File: src/rtl/vram_pkg.sv
// Shared definitions for the VRAM SPI SRAM access blocks: opcodes, frame size
// and the write-drainer state encoding.
package vram_pkg;

  localparam logic [7:0] CMD_WRITE = 8'h02;
  localparam logic [7:0] CMD_READ  = 8'h03;

  localparam int FRAME_BITS              = 48;
  localparam int DESELECT_CYCLES_DEFAULT = 2;

  typedef enum logic [2:0] {
    IDLE     = 3'd0,
    WAIT_GNT = 3'd1,
    SELECT   = 3'd2,
    SHIFT    = 3'd3,
    DESELECT = 3'd4
  } state_t;

endpackage

File: src/rtl/vram_spi_shift_out.sv
// 48-bit SPI mode-0 serializer: a load/shift register, a two-phase sclk toggle
// and a bit counter. The top-level state machine decides when to load and shift.
module vram_spi_shift_out
  import vram_pkg::*;
(
  input  logic                  clk,
  input  logic                  reset,
  input  logic                  load,
  input  logic [FRAME_BITS-1:0] load_data,
  input  logic                  shift_en,
  output logic                  ram_sclk,
  output logic                  ram_mosi,
  output logic                  last_bit
);

  // Bit 47 goes straight to ram_mosi on load, so only the remaining 47 bits are kept.
  logic [FRAME_BITS-2:0] sr;
  logic                  phase;
  logic [5:0]            bit_cnt;

  // Phase H raises sclk; phase L drops it and presents the next bit.
  always_ff @(posedge clk) begin
    if (reset) begin
      sr       <= '0;
      phase    <= 1'b0;
      bit_cnt  <= 6'd0;
      ram_sclk <= 1'b0;
      ram_mosi <= 1'b0;
      last_bit <= 1'b0;
    end else if (load) begin
      sr       <= load_data[FRAME_BITS-2:0];
      phase    <= 1'b0;
      bit_cnt  <= 6'd0;
      ram_sclk <= 1'b0;
      ram_mosi <= load_data[FRAME_BITS-1];
      last_bit <= 1'b0;
    end else if (shift_en) begin
      if (!phase) begin
        ram_sclk <= 1'b1;
        phase    <= 1'b1;
      end else begin
        ram_sclk <= 1'b0;
        phase    <= 1'b0;
        if (bit_cnt == 6'd47) begin
          // Final falling edge: nothing left to present, park the data line low.
          ram_mosi <= 1'b0;
          last_bit <= 1'b1;
        end else begin
          ram_mosi <= sr[FRAME_BITS-2];
          sr       <= {sr[FRAME_BITS-3:0], 1'b0};
          bit_cnt  <= bit_cnt + 6'd1;
        end
      end
    end
  end

endmodule

File: src/rtl/vram_write_drainer.sv
// Drains the VRAM write FIFO: each entry becomes one SPI SRAM write frame
// (opcode, 24-bit byte address, 16-bit word) under a per-word bus grant.
module vram_write_drainer
  import vram_pkg::*;
#(
  parameter int         DATA_WIDTH      = 16,
  parameter int         ADDRESS_WIDTH   = 16,
  parameter logic [7:0] CMD_WRITE       = 8'h02,
  parameter int         DESELECT_CYCLES = 2
) (
  input  logic                     clk,
  input  logic                     reset,
  input  logic                     fifo_empty,
  input  logic [ADDRESS_WIDTH-1:0] fifo_read_address,
  input  logic [DATA_WIDTH-1:0]    fifo_read_data,
  output logic                     fifo_read_request,
  output logic                     bus_req,
  input  logic                     bus_gnt,
  output logic                     ram_cs_n,
  output logic                     ram_sclk,
  output logic                     ram_mosi,
  output logic                     busy,
  output logic                     write_done
);

  state_t                state;
  state_t                state_next;
  logic [3:0]            desel_cnt;
  logic                  load;
  logic                  shift_en;
  logic                  last_bit;
  logic                  cs_n_next;
  logic                  bus_req_next;
  logic                  write_done_next;
  logic [FRAME_BITS-1:0] frame;

  // Word address becomes a byte address, zero padded on the MSB side to 24 bits.
  assign frame = {CMD_WRITE, 24'({fifo_read_address, 1'b0}), fifo_read_data};

  vram_spi_shift_out u_shift (
    .clk       (clk),
    .reset     (reset),
    .load      (load),
    .load_data (frame),
    .shift_en  (shift_en),
    .ram_sclk  (ram_sclk),
    .ram_mosi  (ram_mosi),
    .last_bit  (last_bit)
  );

  // Next-state and next-output logic; registered outputs change on the transition edge.
  always_comb begin
    state_next        = state;
    load              = 1'b0;
    shift_en          = 1'b0;
    fifo_read_request = 1'b0;
    cs_n_next         = ram_cs_n;
    bus_req_next      = bus_req;
    write_done_next   = 1'b0;
    case (state)
      IDLE: begin
        if (!fifo_empty) begin
          bus_req_next = 1'b1;
          state_next   = WAIT_GNT;
        end else begin
          state_next = IDLE;
        end
      end
      WAIT_GNT: begin
        if (bus_gnt && !fifo_empty) begin
          fifo_read_request = 1'b1;
          load              = 1'b1;
          cs_n_next         = 1'b0;
          state_next        = SELECT;
        end else begin
          state_next = WAIT_GNT;
        end
      end
      SELECT: begin
        shift_en   = 1'b1;
        state_next = SHIFT;
      end
      SHIFT: begin
        if (last_bit) begin
          cs_n_next       = 1'b1;
          bus_req_next    = 1'b0;
          write_done_next = 1'b1;
          state_next      = DESELECT;
        end else begin
          shift_en = 1'b1;
        end
      end
      DESELECT: begin
        if (desel_cnt == 4'(DESELECT_CYCLES - 1)) begin
          state_next = IDLE;
        end else begin
          state_next = DESELECT;
        end
      end
      default: begin
        state_next = IDLE;
      end
    endcase
  end

  // State and registered output updates.
  always_ff @(posedge clk) begin
    if (reset) begin
      state      <= IDLE;
      ram_cs_n   <= 1'b1;
      bus_req    <= 1'b0;
      busy       <= 1'b0;
      write_done <= 1'b0;
      desel_cnt  <= 4'd0;
    end else begin
      state      <= state_next;
      ram_cs_n   <= cs_n_next;
      bus_req    <= bus_req_next;
      busy       <= (state_next != IDLE);
      write_done <= write_done_next;
      desel_cnt  <= (state == DESELECT) ? desel_cnt + 4'd1 : 4'd0;
    end
  end

endmodule

File: config.mk
export PLATFORM = asap7
export DESIGN_NAME = vram_write_drainer
export DESIGN_NICKNAME = d
export VERILOG_FILES = /design/src/rtl/vram_pkg.sv /design/src/rtl/vram_spi_shift_out.sv /design/src/rtl/vram_write_drainer.sv
export SDC_FILE = /design/constraint.sdc
export NUM_CORES = 1
export LEC_CHECK = 0
export BUFFER_PORTS_ARGS = -buffer_cell BUFx2_ASAP7_75t_R
export CAP_MARGIN = 20
export CORE_MARGIN = 1
export CORE_UTILIZATION = 60
export CORNER = WC
export CTS_BUF_LIST = BUFx4_ASAP7_75t_R BUFx8_ASAP7_75t_R
export DETAILED_ROUTE_END_ITERATION = 7
export PLACE_DENSITY_LB_ADDON = 0.3
export SYNTH_ARGS = -nofsm -noshare
export SYNTH_HDL_FRONTEND = slang
export SYNTH_SLANG_ARGS = --single-unit
export TNS_END_PERCENT = 5
File: constraint.sdc
# times in ps, capacitances in fF
create_clock -name clk -period 510 [get_ports clk]
set_clock_uncertainty 20 [all_clocks]
set_input_delay 102 -clock clk [delete_from_list [all_inputs] [get_ports clk]]
set_output_delay 102 -clock clk [all_outputs]
set_load 2 [all_outputs]
* Yosys cells after proc, flatten, opt, wreduce, memory -nomap -nowiden
Cells that the tools add are included.
Cells by class: add/sub/neg operators 2, $mul 0, div/mod/pow operators 0, $lt $le $gt $ge 0, equality and inequality tests 10, shift operators 0, multiplexer cells 22, bitwise operators 3, reduce and logical (&&, ||, !) cells 17
Operator list (count):
- $mux W42 | 4
- $pmux W3 S5 | 1
- $reduce_and A3 Y1 | 5
- $mux W1 | 11
- $reduce_bool A2 Y1 | 4
- $add A6 B1 Y6 const B | 1
- $eq A3 B2 Y1 const B | 2
- $eq A6 B6 Y1 const B | 1
- $mux W3 | 2
- $ne A2 B2 Y1 const B | 3
- $pmux W1 S2 | 3
- $reduce_or A2 Y1 | 3
- $add A4 B1 Y4 const B | 1
- $eq A4 B1 Y1 const B | 1
- $eq A3 B1 Y1 const B | 1
- $eq A3 B3 Y1 const B | 1
- $logic_not A3 Y1 | 1
- $not A1 Y1 | 3
- $reduce_bool A3 Y1 | 1
- $mux W2 | 1
- $ne A2 B1 Y1 const B | 1
- $reduce_and A2 Y1 | 1
- $logic_and A1 B1 Y1 | 1
- $logic_not A1 Y1 | 1
Storage, ports and cells: register bits after elaboration 67, latch bits 0, memory bits (writable) 0, memory bits (read-only) 0, input bits 36, output and inout port bits 7, word-level logic and storage cells 66, memories kept 0

* Longest topological paths before layout
Gate-level depths: netlist of the first run.
word-level depth 6, gate-level depth with buffers 9, gate-level depth less buffers 5

* By module
From an unflattened synthesis of the first run, not the netlist that was laid out.
Second synthesis, totals: cells, all modules 423, area total of the unflattened synthesis 51.220 um^2
By module, submodules not included:
- vram_spi_shift_out | instances 1, cells each 366, area each 43.667 um^2, sequential area each 16.330 um^2
- vram_write_drainer | instances 1, cells each 57, area each 7.552 um^2, sequential area each 3.208 um^2

* Least setup slack after synthesis of the first run
OpenSTA, ideal clock, no wires.
path type register -> register, start register state[2], end register u_shift.sr[2], setup time 27.6 ps, arrival time 381.8 ps, required time 462.4 ps, setup slack 80.6 ps, stages on the path, launching flop included 9, path buffers 3, clock period less this slack 429.4 ps, path through DFFHQNx1 -> INVx1 -> OR5x1 -> BUFx6f -> INVx4 -> AND2x4 -> BUFx3 -> AO32x1 -> BUFx2
Between the ends: word-level cells in the longest chain between the ends 4, elaborated cells on any way between the ends 10, classes of those cells 4 x eq/ne; 3 x mux; 3 x reduce/logical
Ends and longest elaborated chain:
- from (decl) | RTL line vram_write_drainer.sv:26 | state_t state;
- from (signal assigned) | RTL line vram_write_drainer.sv:116 | state <= state_next;
- $eq A3 B1 Y1 *
- $mux W1 *
- via fifo_read_request | RTL line vram_write_drainer.sv:16 | output logic fifo_read_request,
- $ne A2 B2 Y1 (no source line) or $reduce_bool A2 Y1 (tied branches)
- $reduce_and A3 Y1 (no source line)
- to (signal assigned) | RTL line vram_spi_shift_out.sv:31 | sr <= load_data[FRAME_BITS-2:0];
- to (signal assigned) | RTL line vram_spi_shift_out.sv:50 | sr <= {sr[FRAME_BITS-3:0], 1'b0};
- to (decl) | RTL line vram_spi_shift_out.sv:17 | logic [FRAME_BITS-2:0] sr;
Mark *: on every way through the listed nets, which the timed path passes. The rest lies on a longest branch. A chain may end at the register's enable or synchronous reset.

* Final worst setup path of the first run
start register state[2], end output fifo_read_request
Between the ends: word-level cells in the longest chain between the ends 2
Ends and longest elaborated chain:
- $eq A3 B1 Y1 | RTL line vram_write_drainer.sv:60 | case (state)
- $mux W1 | RTL line vram_write_drainer.sv:60
- to (decl) | RTL line vram_write_drainer.sv:16
No other way between the ends.

==> key figures, run 1 <==
Worst setup path
  • R2r setup slk: 56 ps
  • Critical-path top delay cell: OR5x2
  • Crit path launch: state[2]
  • Number of cells on the critical path: 4
  • WP data arrival: 357 ps
  • Top Family by Delay on Critical Path: simple AND/OR/NAND/NOR gates
  • Worst Path Required: 388 ps
  • R2R Path Start: state[0]
  • Setup CP Type: reg2out
  • Crit-path max FO: 5
  • CP bufs+invs: 3
  • Worst Reg2Reg Path Length in Cells: 6
  • Cells along the critical path: INVx1 > OR5x2 > INVx4 > BUFx2
  • CP endpoint kind: primary output
  • Critical Path Start Type: flip-flop
  • Slowest stage delay, CP: 93 ps
  • Reg-to-reg endpoint: u_shift.bit_cnt[0]

Synth
  • Ys async rst share: 0
  • Cells after Synth: 374
  • Cell with the most instances after synthesis: DFFHQNx1
  • Post-synthesis sequential area ratio: 0.408
  • Ys flop type: DFFHQNx1
  • Top cell type's share of synthesized area: 0.408
  • Most frequent cells after synthesis: DFFHQNx1 (67), INVx1 (48), OR3x1 (44)
  • Cell type with the largest total area after synthesis: DFFHQNx1
  • Synth Net Count: 410
  • Post-synthesis register bit count: 67
  • Syn avg cell area: 0.128 µm²
  • Count of cell types in the netlist: 30
  • Synth top area cells: DFFHQNx1 (41%), OR3x1 (8.0%), AO32x1 (7.6%)
  • Synthesized area: 47.9 µm²
  • Ys Warns: 1

Finish
  • Layout overhead on the synthesized area: 4.23%
  • N_diodes: 0
  • Final #Nets: 414
  • Share of layout cells above drive strength 1: 0.253

GRT
  • First-pass GRT wire length: 1260 µm
  • Number of global-route vias before repair: 2,985
  • Gr usage total: 0.0792
  • Largest net degree at the start of global routing: 39
  • Grt total ovfl: 0

Drt
  • Vias after detailed routing: 3,238
  • Routed len/inst: 1.71 µm
  • DRT Pass-1 Iters: 4
  • Total wire length: 765 µm
  • Post-DRT Antenna Nets: 0
  • Detailed-route DRC error count: 0
  • 1st-iter DRT viols: 118
  • Via density: 7.24

Placement
  • Input/output buffers: 42
  • Gpl congestion: 0.525
  • Setup WS pre-CTS: 64.2 ps
  • Detail Placement HPWL: 502 µm

STA
  • Final hold vios: 0
  • Period Utilization, post-route: 0.938
  • Tmin final: 478 ps
  • RSZ-0062 raised after global routing: false
  • Setup TNS: 0 ps
  • Fin. max-slew vios: 0
  • Hold_ws: 15.7 ps
  • Worst Max-Slew Pin Slew: 138 ps
  • Slew margin rel.: 0.569
  • Fmax: 2090 MHz
  • Final setup viols: 0
  • Setup ws final: 31.5 ps

Floorplan
  • Placeable Area: 76.5 µm²
  • Die Wd: 10.9 µm
  • Row cnt: 32
  • Initial Util: 0.626
  • Die Height: 10.9 µm
  • Die area: 120 µm²
  • Top Ports: 43

Power
  • P_int: 0.170 mW
  • Psw: 0.0561 mW
  • Pleak: 621 nW
  • Flop pwr share: 0.564
  • Logic pwr share: 0.081
  • Switching Fraction: 0.247
  • PwrDens: 4540 mW/mm²
  • Max VDD drop: 1.57 mV
  • Clk pwr share: 0.355

CTS
  • CTS tree: built
  • Clock Path Buffers: 2
  • Num CTS Buffers: 9
  • Root Driver: BUFx4
  • CTS H-tree lvls: 3
  • Num Clock Sinks: 67
  • Hold Buf Count CTS: 0
  • Clock Latency Late Sink: 91 ps
  • Clk slew on worst S/H paths: 38 ps

Flow run
  • Number of max-cap violations: 0

Worst hold path
  • Hold endpoint: u_shift.sr[23]
  • Hold-critical path depth: 2
  • Hold path start: fifo_read_address[6]
  • Hold crit path type: in2reg

Outcome
  • Status: finished clean
## final cells by class
cell class                      count  area [µm²]
Inverter                           50        2.25
Fill cell                         414        26.6
Sequential cell                    67        19.5
Clock buffer                       10        1.09
Clock inverter                      6       0.481
Multi-Input combinational cell    194        20.5
Timing Repair Buffer               56        4.18
Tap cell                           64        1.87
## per-layer routing
metal,global-route usage,vias up,wire length (µm)
M1,-,1286,-
M4,0.0236,38,62
M2,0.178,1716,299
M5,0.0369,0,39
M7,0,-,0
M6,0,0,0
M3,0.150,198,362
## per-stage QoR
stage	area [µm²]	utilization	total power, mW	cells
after floorplan	47.9	-	0.150	374
after global routing	49.9	0.652	0.232	447
after global placement	48.1	0.629	0.151	428
after CTS	49.8	0.650	0.227	445
final	49.9	0.652	0.227	447
after detailed placement	48.1	0.629	0.151	428
## cell usage in the layout, fill, tap and decap left out, types with 4 or more instances in the layout
master and instances:
DFFHQNx1 67, BUFx2 51, INVx1 48, OR3x1 44, AO21x1 32, AO32x1 31, AND3x1 19, AOI211x1 14
BUFx4 9, OAI21x1 7, OA211x2 5, NOR2x1 5, NAND2x1 5, AND2x2 5, OR4x1 4, AOI21x1 4
BUFx3 4
## flip-flops by register name (all words and copies together), names as in the netlist, 3 cells and up
| name | flops |
|---|---|
| u_shift.sr | 47 |
| u_shift.bit_cnt | 6 |
| state | 3 |
| desel_cnt | 4 |
## power groups by stage
stage	registers, mW	logic [mW]	clock network, mW
floorplan	0.133	0.0166	0
global placement	0.133	0.0177	0
detailed placement	0.133	0.0178	0
CTS	0.128	0.0179	0.0811
global route	0.128	0.0193	0.0846
finish	0.128	0.0184	0.0805
## cell families (layout without fill, tap and decap cells)
logic type | Yosys count | count (layout) | share of synthesized area
buf+inv | 113 | 122 | 0.164
xor+xnor | 2 | 2 | 0.00670
flops | 67 | 67 | 0.408
compound gates | 98 | 98 | 0.241
simple gates | 94 | 94 | 0.180
## timing repair
item | 4_1_cts | 5_1_grt
setup endpoints to repair | 1 | 1
pin swaps | 0 | 1
setup buffers | 1 | 2
gates resized for setup | 1 | 0
hold endpoints to repair | 0 | 0
## worst register-to-register path, delay by kind of cell (launching register included)
kind                   cells  stage delay (ps)
AOI/OAI and AO/OA          1               42
buffers and inverters      2              118
DFF                        1               90
and+or+nand+nor            3              163
## how the worst max path moves through the flow
stage / end / slack (ps)
after CTS: fifo_read_request / 8
after floorplan: u_shift.sr[2] / 81
final: fifo_read_request / 32
after global routing: fifo_read_request / 19
after global placement: u_shift.sr[31] / 68
after detailed placement: u_shift.sr[3] / 64
No activity file was read; power rests on OpenSTA's default activity.
==> run 2, diff against run 1 <==
--- a/config.mk
+++ b/config.mk
@@ -5,10 +5,11 @@
 export SDC_FILE = /design/constraint.sdc
 export NUM_CORES = 1
 export LEC_CHECK = 0
+export ABC_AREA = 1
 export BUFFER_PORTS_ARGS = -buffer_cell BUFx2_ASAP7_75t_R
 export CAP_MARGIN = 20
 export CORE_MARGIN = 1
-export CORE_UTILIZATION = 60
+export CORE_UTILIZATION = 61
 export CORNER = WC
 export CTS_BUF_LIST = BUFx4_ASAP7_75t_R BUFx8_ASAP7_75t_R
 export DETAILED_ROUTE_END_ITERATION = 7
==> run 2 against run 1 <==
  * Synthesized cell count grew 23%
  * Critical path depth shrank 1
  * Setup slack lost 1.9 ps
  * Combinational power grew 87%
  * Sequential share of layout area shrank 7.3 points
  * Synthesized area grew 16%
  * Worst hold slack gained 11 ps
  * Register-to-register slack lost 8 ps
  * Clock power shrank 6.6%
  * Count of clock-buffer cells in the layout shrank 1
==> key figures, run 2 <==
CTS
  • CTS tree: built
  • Clock Path Buffers: 2 (unchanged)
  • Root Driver: BUFx4
  • Post_cts resized: 0 (-1)
  • Num Clock Sinks: 67 (unchanged)
  • Num CTS Buffers: 9 (unchanged)
  • Clk slew on worst S/H paths: 37 ps (about the same)
  • Clock Latency Late Sink: 91 ps (about the same)
  • Buffer count from post-CTS setup fixing: 0 (-1)
  • CTS H-tree lvls: 3 (unchanged)
  • Hold Buf Count CTS: 0 (unchanged)

Drt
  • Total wire length: 825 µm (+7.8%)
  • Detailed-route DRC error count: 0 (unchanged)
  • Routed len/inst: 1.42 µm (-17%)
  • Vias after detailed routing: 3,473 (+7.3%)
  • DRT Pass-1 Iters: 3 (-1)
  • 1st-iter DRT viols: 92 (-22%)
  • Via density: 5.99 (-17%)
  • Post-DRT Antenna Nets: 0 (unchanged)

Synth
  • Top cell type's share of synthesized area: 0.352 (-0.0560)
  • Compound-cell area share of the yosys netlist: 0.214 (-0.0273)
  • Ys flop type: DFFHQNx1
  • Main combinational cell family by area after synthesis: simple AND/OR/NAND/NOR gates
  • Ys async rst share: 0 (unchanged)
  • Synthesized area: 55.5 µm² (+16%)
  • Cell with the most instances after synthesis: INVx1
  • Cell type with the largest total area after synthesis: DFFHQNx1
  • Synth Net Count: 496 (+21%)
  • Most frequent cells after synthesis: INVx1 (89), AOI21x1 (81), NAND2x1 (76)
  • Ys Warns: 1 (unchanged)
  • Count of cell types in the netlist: 26 (-13%)
  • Post-synthesis sequential area ratio: 0.352 (-0.0560)
  • Synth top area cells: DFFHQNx1 (35%), AOI21x1 (17%), NAND2x1 (12%)
  • Syn avg cell area: 0.121 µm² (-5.8%)
  • Cells after Synth: 460 (+23%)
  • Post-synthesis adder-cell area fraction: 0 (unchanged)
  • Post-synthesis register bit count: 67 (unchanged)
  • Post-synthesis simple-gate area fraction: 0.319 (+0.139)
  • XOR/XNOR Fraction of Synth Area: 0.00578 (-0.000919)

Worst setup path
  • Worst Path Required: 388 ps (about the same)
  • WP data arrival: 358 ps (+2 ps)
  • Critical Path Start Type: flip-flop
  • CP endpoint kind: primary output
  • Crit-path max FO: 9 (+4)
  • Setup CP Type: reg2out
  • R2r setup slk: 48 ps (-8 ps)

STA
  • Final hold vios: 0 (unchanged)
  • Fmax: 2080 MHz (-0.39%)
  • Final setup viols: 0 (unchanged)
  • Worst Max-Slew Pin Slew: 230 ps (+91.8 ps)
  • Period Utilization, post-route: 0.942 (+0.00365)
  • Setup TNS: 0 ps (unchanged)
  • Tmin final: 480 ps (+1.86 ps)
  • Slew margin rel.: 0.282 (-0.287)
  • Fin. max-slew vios: 0 (unchanged)
  • RSZ-0062 raised after global routing: false

Finish
  • Final #Nets: 541 (+31%)
  • Most frequent cells in the layout: INVx1 (89), AOI21x1 (81), NAND2x1 (76), DFFHQNx1 (67), BUFx2 (48)
  • Final Cell Area: 61.4 µm² (+23%)
  • Most common cell after layout, fill and taps aside: INVx1
  • Fillers: 524 (+27%)
  • Largest regs: u_shift.sr: 47 flops, u_shift.bit_cnt: 6 flops, desel_cnt: 4 flops
  • Largest Register: u_shift.sr
  • Register area: 19.5 µm² (unchanged)
  • N_diodes: 0 (unchanged)
  • Layout overhead on the synthesized area: 10.7%
  • Largest register FFs: 47 (unchanged)
  • Multi-input logic area: 29.9 µm² (+46%)
  • Share of layout cells above drive strength 1: 0.196 (-0.0572)

Floorplan
  • Placeable Area: 89.8 µm² (+17%)
  • Top Ports: 43 (unchanged)
  • Initial Util: 0.618 (-0.00791)
  • Row cnt: 35 (+9.4%)
  • Die Wd: 11.5 µm (+5.5%)
  • Die area: 133 µm² (+11%)
  • Die Height: 11.5 µm (+5.5%)

Flow run
  • Number of max-cap violations: 0 (unchanged)

Outcome
  • Status: finished clean

GRT
  • Number of global-route vias before repair: 3,592 (+20%)
  • First-pass GRT wire length: 1460 µm (+16%)
  • Gr usage total: 0.0810 (+0.00184)
  • Largest net degree at the start of global routing: 28 (-28%)
  • Grt total ovfl: 0 (unchanged)

Power
  • Overall power: 0.238 mW (+5.1%)
  • Pleak: 716 nW (+15%)
  • Max VDD drop: 1.39 mV (-12%)
  • PwrDens: 3880 mW/mm² (-15%)

Placement
  • Input/output buffers: 42 (unchanged)
  • Detail Placement HPWL: 601 µm (+20%)
  • Placement Cell Area: 60.0 µm² (+25%)
  • Gpl congestion: 0.534 (+1.8%)

Worst hold path
  • Hold crit path type: in2reg
==> run 2: logic make-up (layout without fill, tap and decap cells) <==
group                     count (synthesis)  after routing
buffers and inverters                   114            164
DFF                                      67             67
xor gates and xnor gates                  2              2
AOI/OAI and AO/OA                       103            103
and+or+nand+nor                         174            174
==> run 2: critical path, cell delays in order, from the launching register on <==
cell      delay (ps)
DFFHQNx1         118
NAND3x2           52
NOR2x2            47
BUFx2             48
==> run 2: layout make-up <==
cell class | instances | area share
clock inverters | 7 | 0.00854
inverters | 92 | 0.0669
repair buffers | 56 | 0.0721
multi-input cells | 279 | 0.486
well taps | 70 | 0.0332
flip-flops and latches | 67 | 0.318
clock buffers | 9 | 0.0150
==> run 2: metal layers <==
| layer | vias to the layer above | global-route usage | wire length [µm] |
|---|---|---|---|
| M4 | 37 | 0.0233 | 40 |
| M3 | 104 | 0.163 | 414 |
| M1 | 1500 | - | - |
| M7 | - | 0 | 0 |
| M5 | 0 | 0.0347 | 34 |
| M2 | 1832 | 0.175 | 336 |
| M6 | 0 | 0 | 0 |
==> run 2: power breakdown <==
part	switching (mW)	internal, mW
Clock	0.0459	0.0293
Combinational	0.0215	0.0125
Sequential	0.00191	0.127
==> run 2: final timing paths <==
kind	from	to	depth (start not counted)
setup / recovery	state[2]	fifo_read_request	3
hold reg to reg	ram_cs_n	ram_cs_n	1
hold / removal	fifo_read_data[0]	u_shift.sr[0]	3
setup reg to reg	state[2]	u_shift.sr[10]	6
==> run 2: per-stage QoR <==
stage	setup WS, ps	util	hold WS [ps]	instances
final	29.6	0.684	26.9	580
after global placement	57.7	0.668	56.6	564
after global routing	14.6	0.684	20.6	580
after floorplan	96.3	-	54.5	460
after CTS	28.5	0.684	24.0	580
after detailed placement	53.2	0.668	57.3	564
==> run 3, diff against run 2 <==
--- a/config.mk
+++ b/config.mk
@@ -9,9 +9,10 @@
 export BUFFER_PORTS_ARGS = -buffer_cell BUFx2_ASAP7_75t_R
 export CAP_MARGIN = 20
 export CORE_MARGIN = 1
-export CORE_UTILIZATION = 61
+export CORE_UTILIZATION = 55
 export CORNER = WC
 export CTS_BUF_LIST = BUFx4_ASAP7_75t_R BUFx8_ASAP7_75t_R
+export CTS_CLUSTER_SIZE = 8
 export DETAILED_ROUTE_END_ITERATION = 7
 export PLACE_DENSITY_LB_ADDON = 0.3
 export SYNTH_ARGS = -nofsm -noshare
==> constraint.sdc (replaced) <==
# times in ps, capacitances in fF
create_clock -name clk -period 430 [get_ports clk]
set_clock_uncertainty 20 [all_clocks]
set_input_delay 86 -clock clk [delete_from_list [all_inputs] [get_ports clk]]
set_output_delay 86 -clock clk [all_outputs]
set_load 2 [all_outputs]
==> run 3 against run 2 <==
  * The run now ends with negative setup slack unresolved
  * Sequential cell count is the same
  * Final cell count grew 3.6%
  * Utilization shrank 2.9 points
  * Total power grew 20%
  * Critical path depth grew 2
  * Worst hold slack lost 12 ps
  * Clock power grew 20%
  * Highest routed layer unchanged
==> key figures, run 3 (synthesis gave the netlist of run 2 again) <==
Outcome
  • Status: complete, but fails checks
  • Failing checks: negative setup slack

Worst setup path
  • Setup CP Type: reg2out
  • Critical Path Start Type: flip-flop
  • Crit-path max FO: 2 (-7)
  • WP data arrival: 325 ps (-33 ps)
  • CP endpoint kind: primary output
  • Worst Path Required: 324 ps (-64 ps)

STA
  • Final setup viols: 1 (+1)
  • RSZ-0062 raised after global routing: true
  • Fmax: 2320 MHz
  • Slew margin rel.: 0.405 (+0.122)
  • Setup ws final: -1.18 ps (-30.8 ps)
  • Worst Max-Slew Pin Slew: 190 ps (-39.2 ps)
  • Period Utilization, post-route: 1.00
  • Hold_ws: 14.8 ps (-12.1 ps)
  • Tmin final: 431 ps
  • Final hold vios: 0 (unchanged)
  • Fin. max-slew vios: 0 (unchanged)

Power
  • Pleak: 782 nW (+9.2%)
  • Overall power: 0.287 mW (+20%)
  • PwrDens: 4510 mW/mm² (+16%)
  • Max VDD drop: 2.33 mV (+68%)

Finish
  • Final #Nets: 560 (+3.5%)
  • Layout overhead on the synthesized area: 14.6%
  • Register area: 19.5 µm² (unchanged)
  • Final core utilization: 0.655 (-0.0291)
  • Share of layout cells above drive strength 1: 0.227 (+0.0308)
  • Most frequent cells in the layout: INVx1 (88), AOI21x1 (81), NAND2x1 (76), DFFHQNx1 (67), BUFx2 (54)
  • N_diodes: 0 (unchanged)
  • Final Cell Area: 63.6 µm² (+3.5%)
  • Largest register FFs: 47 (unchanged)
  • Most common cell after layout, fill and taps aside: INVx1
  • Fillers: 545 (+4.0%)
  • Multi-input logic area: 29.9 µm² (unchanged)
  • Largest regs: u_shift.sr: 47 flops, u_shift.bit_cnt: 6 flops, desel_cnt: 4 flops
  • Largest Register: u_shift.sr

CTS
  • Clock Latency Late Sink: 91 ps (about the same)
  • Hold Buf Count CTS: 0 (unchanged)
  • Num CTS Buffers: 9 (unchanged)
  • CTS H-tree lvls: 3 (unchanged)
  • Root Driver: BUFx4
  • Num Clock Sinks: 67 (unchanged)
  • Clk slew on worst S/H paths: 33 ps (-3 ps)
  • Clock Path Buffers: 2 (unchanged)
  • CTS tree: built

Drt
  • M4 WL post-DR: 64 µm (+60%)
  • 1st-iter DRT viols: 63 (-32%)
  • Post-DRT Antenna Nets: 0 (unchanged)
  • DRT Pass-1 Iters: 3 (unchanged)
  • Routed len/inst: 1.48 µm (+4.1%)
  • Total wire length: 890 µm (+7.9%)
  • Detailed-route DRC error count: 0 (unchanged)
  • M2 WL: 356 µm (+6.0%)
  • Via density: 6.05 (+1.0%)
  • M3 WL: 435 µm (+5.1%)
  • Vias after detailed routing: 3,635 (+4.7%)

Placement
  • Input/output buffers: 42 (unchanged)
  • Setup WS pre-CTS: 16.9 ps (-36.3 ps)
  • Placement Cell Area: 60.8 µm² (+1.3%)
  • Gpl congestion: 0.525 (-1.8%)
  • Detail Placement HPWL: 625 µm (+3.9%)

Floorplan
  • Die area: 145 µm² (+9.0%)
  • Top Ports: 43 (unchanged)
  • Die Wd: 12.0 µm (+4.4%)
  • Die Height: 12.0 µm (+4.4%)
  • Initial Util: 0.571 (-0.0464)
  • Placeable Area: 97.1 µm² (+8.1%)
  • Row cnt: 36 (+2.9%)

GRT
  • Grt total ovfl: 0 (unchanged)
  • Gr usage total: 0.0802 (-0.000856)
  • Largest net degree at the start of global routing: 34 (+21%)
  • First-pass GRT wire length: 1560 µm (+7.2%)
  • Number of global-route vias before repair: 3,627 (+0.97%)

Flow run
  • Number of max-cap violations: 0 (unchanged)

Worst hold path
  • Hold crit path type: in2reg
[run 3: cell types whose count changed in the layout (fill, tap and decap cells not counted)]
cell | before | now
INVx4 | 4 | 3
INVx3 | 3 | 1
BUFx5 | 2 | 0
INVx1 | 89 | 88
BUFx2 | 48 | 54
INVx2 | 3 | 5
BUFx3 | 3 | 10
BUFx12f | 0 | 1
BUFx6f | 3 | 9
BUFx4 | 9 | 12
[run 3: area by class of cell]
class / count / area share
Clock buffer: 11 / 0.0177
Sequential cell: 67 / 0.307
Tap cell: 72 / 0.0330
Clock inverter: 5 / 0.00550
Inverter: 92 / 0.0649
Multi-Input combinational cell: 279 / 0.470
Timing Repair Buffer: 75 / 0.102
[run 3: critical path: stages, from the launching register on]
cell      delay, ps
DFFHQNx1         87
BUFx3            41
NAND3x2          24
NOR2x2           28
BUFx12f          30
BUFx6f           25
[run 3: final timing paths]
check,depth (start not counted),end,slack [ps],start
setup reg to reg,9,u_shift.sr[26],0.8,state[1]
hold / removal,3,u_shift.sr[0],15,fifo_read_data[0]
hold reg to reg,1,ram_cs_n,58,ram_cs_n
setup / recovery,5,fifo_read_request,-1,state[1]
[run 3: repair_timing]
action	4_1_cts	5_1_grt
resized for setup	9	1
setup endpoints to repair	1	30
pin swaps	3	2
setup buffers	10	1
gates cloned	3	0
[run 3: power breakdown]
group | switching, mW | internal (mW) | leakage [nW]
clock network | 0.0512 | 0.0391 | 23.1
registers | 0.00220 | 0.150 | 172
logic | 0.0266 | 0.0169 | 587
[run 3: metal layers]
metal,up-vias,global-route usage,share of wire
M7,-,0,0
M6,0,0,0
M5,0,0.0292,0.038
M4,32,0.0299,0.072
M3,125,0.163,0.49
M2,1940,0.169,0.40
M1,1538,-,-
[run 3: through the flow]
stage                     std cells  TNS [ps]
after global placement          572         0
after detailed placement        572         0
final                           601     -1.18
after CTS                       600    -0.234
after floorplan                 460         0
after global routing            601     -89.4
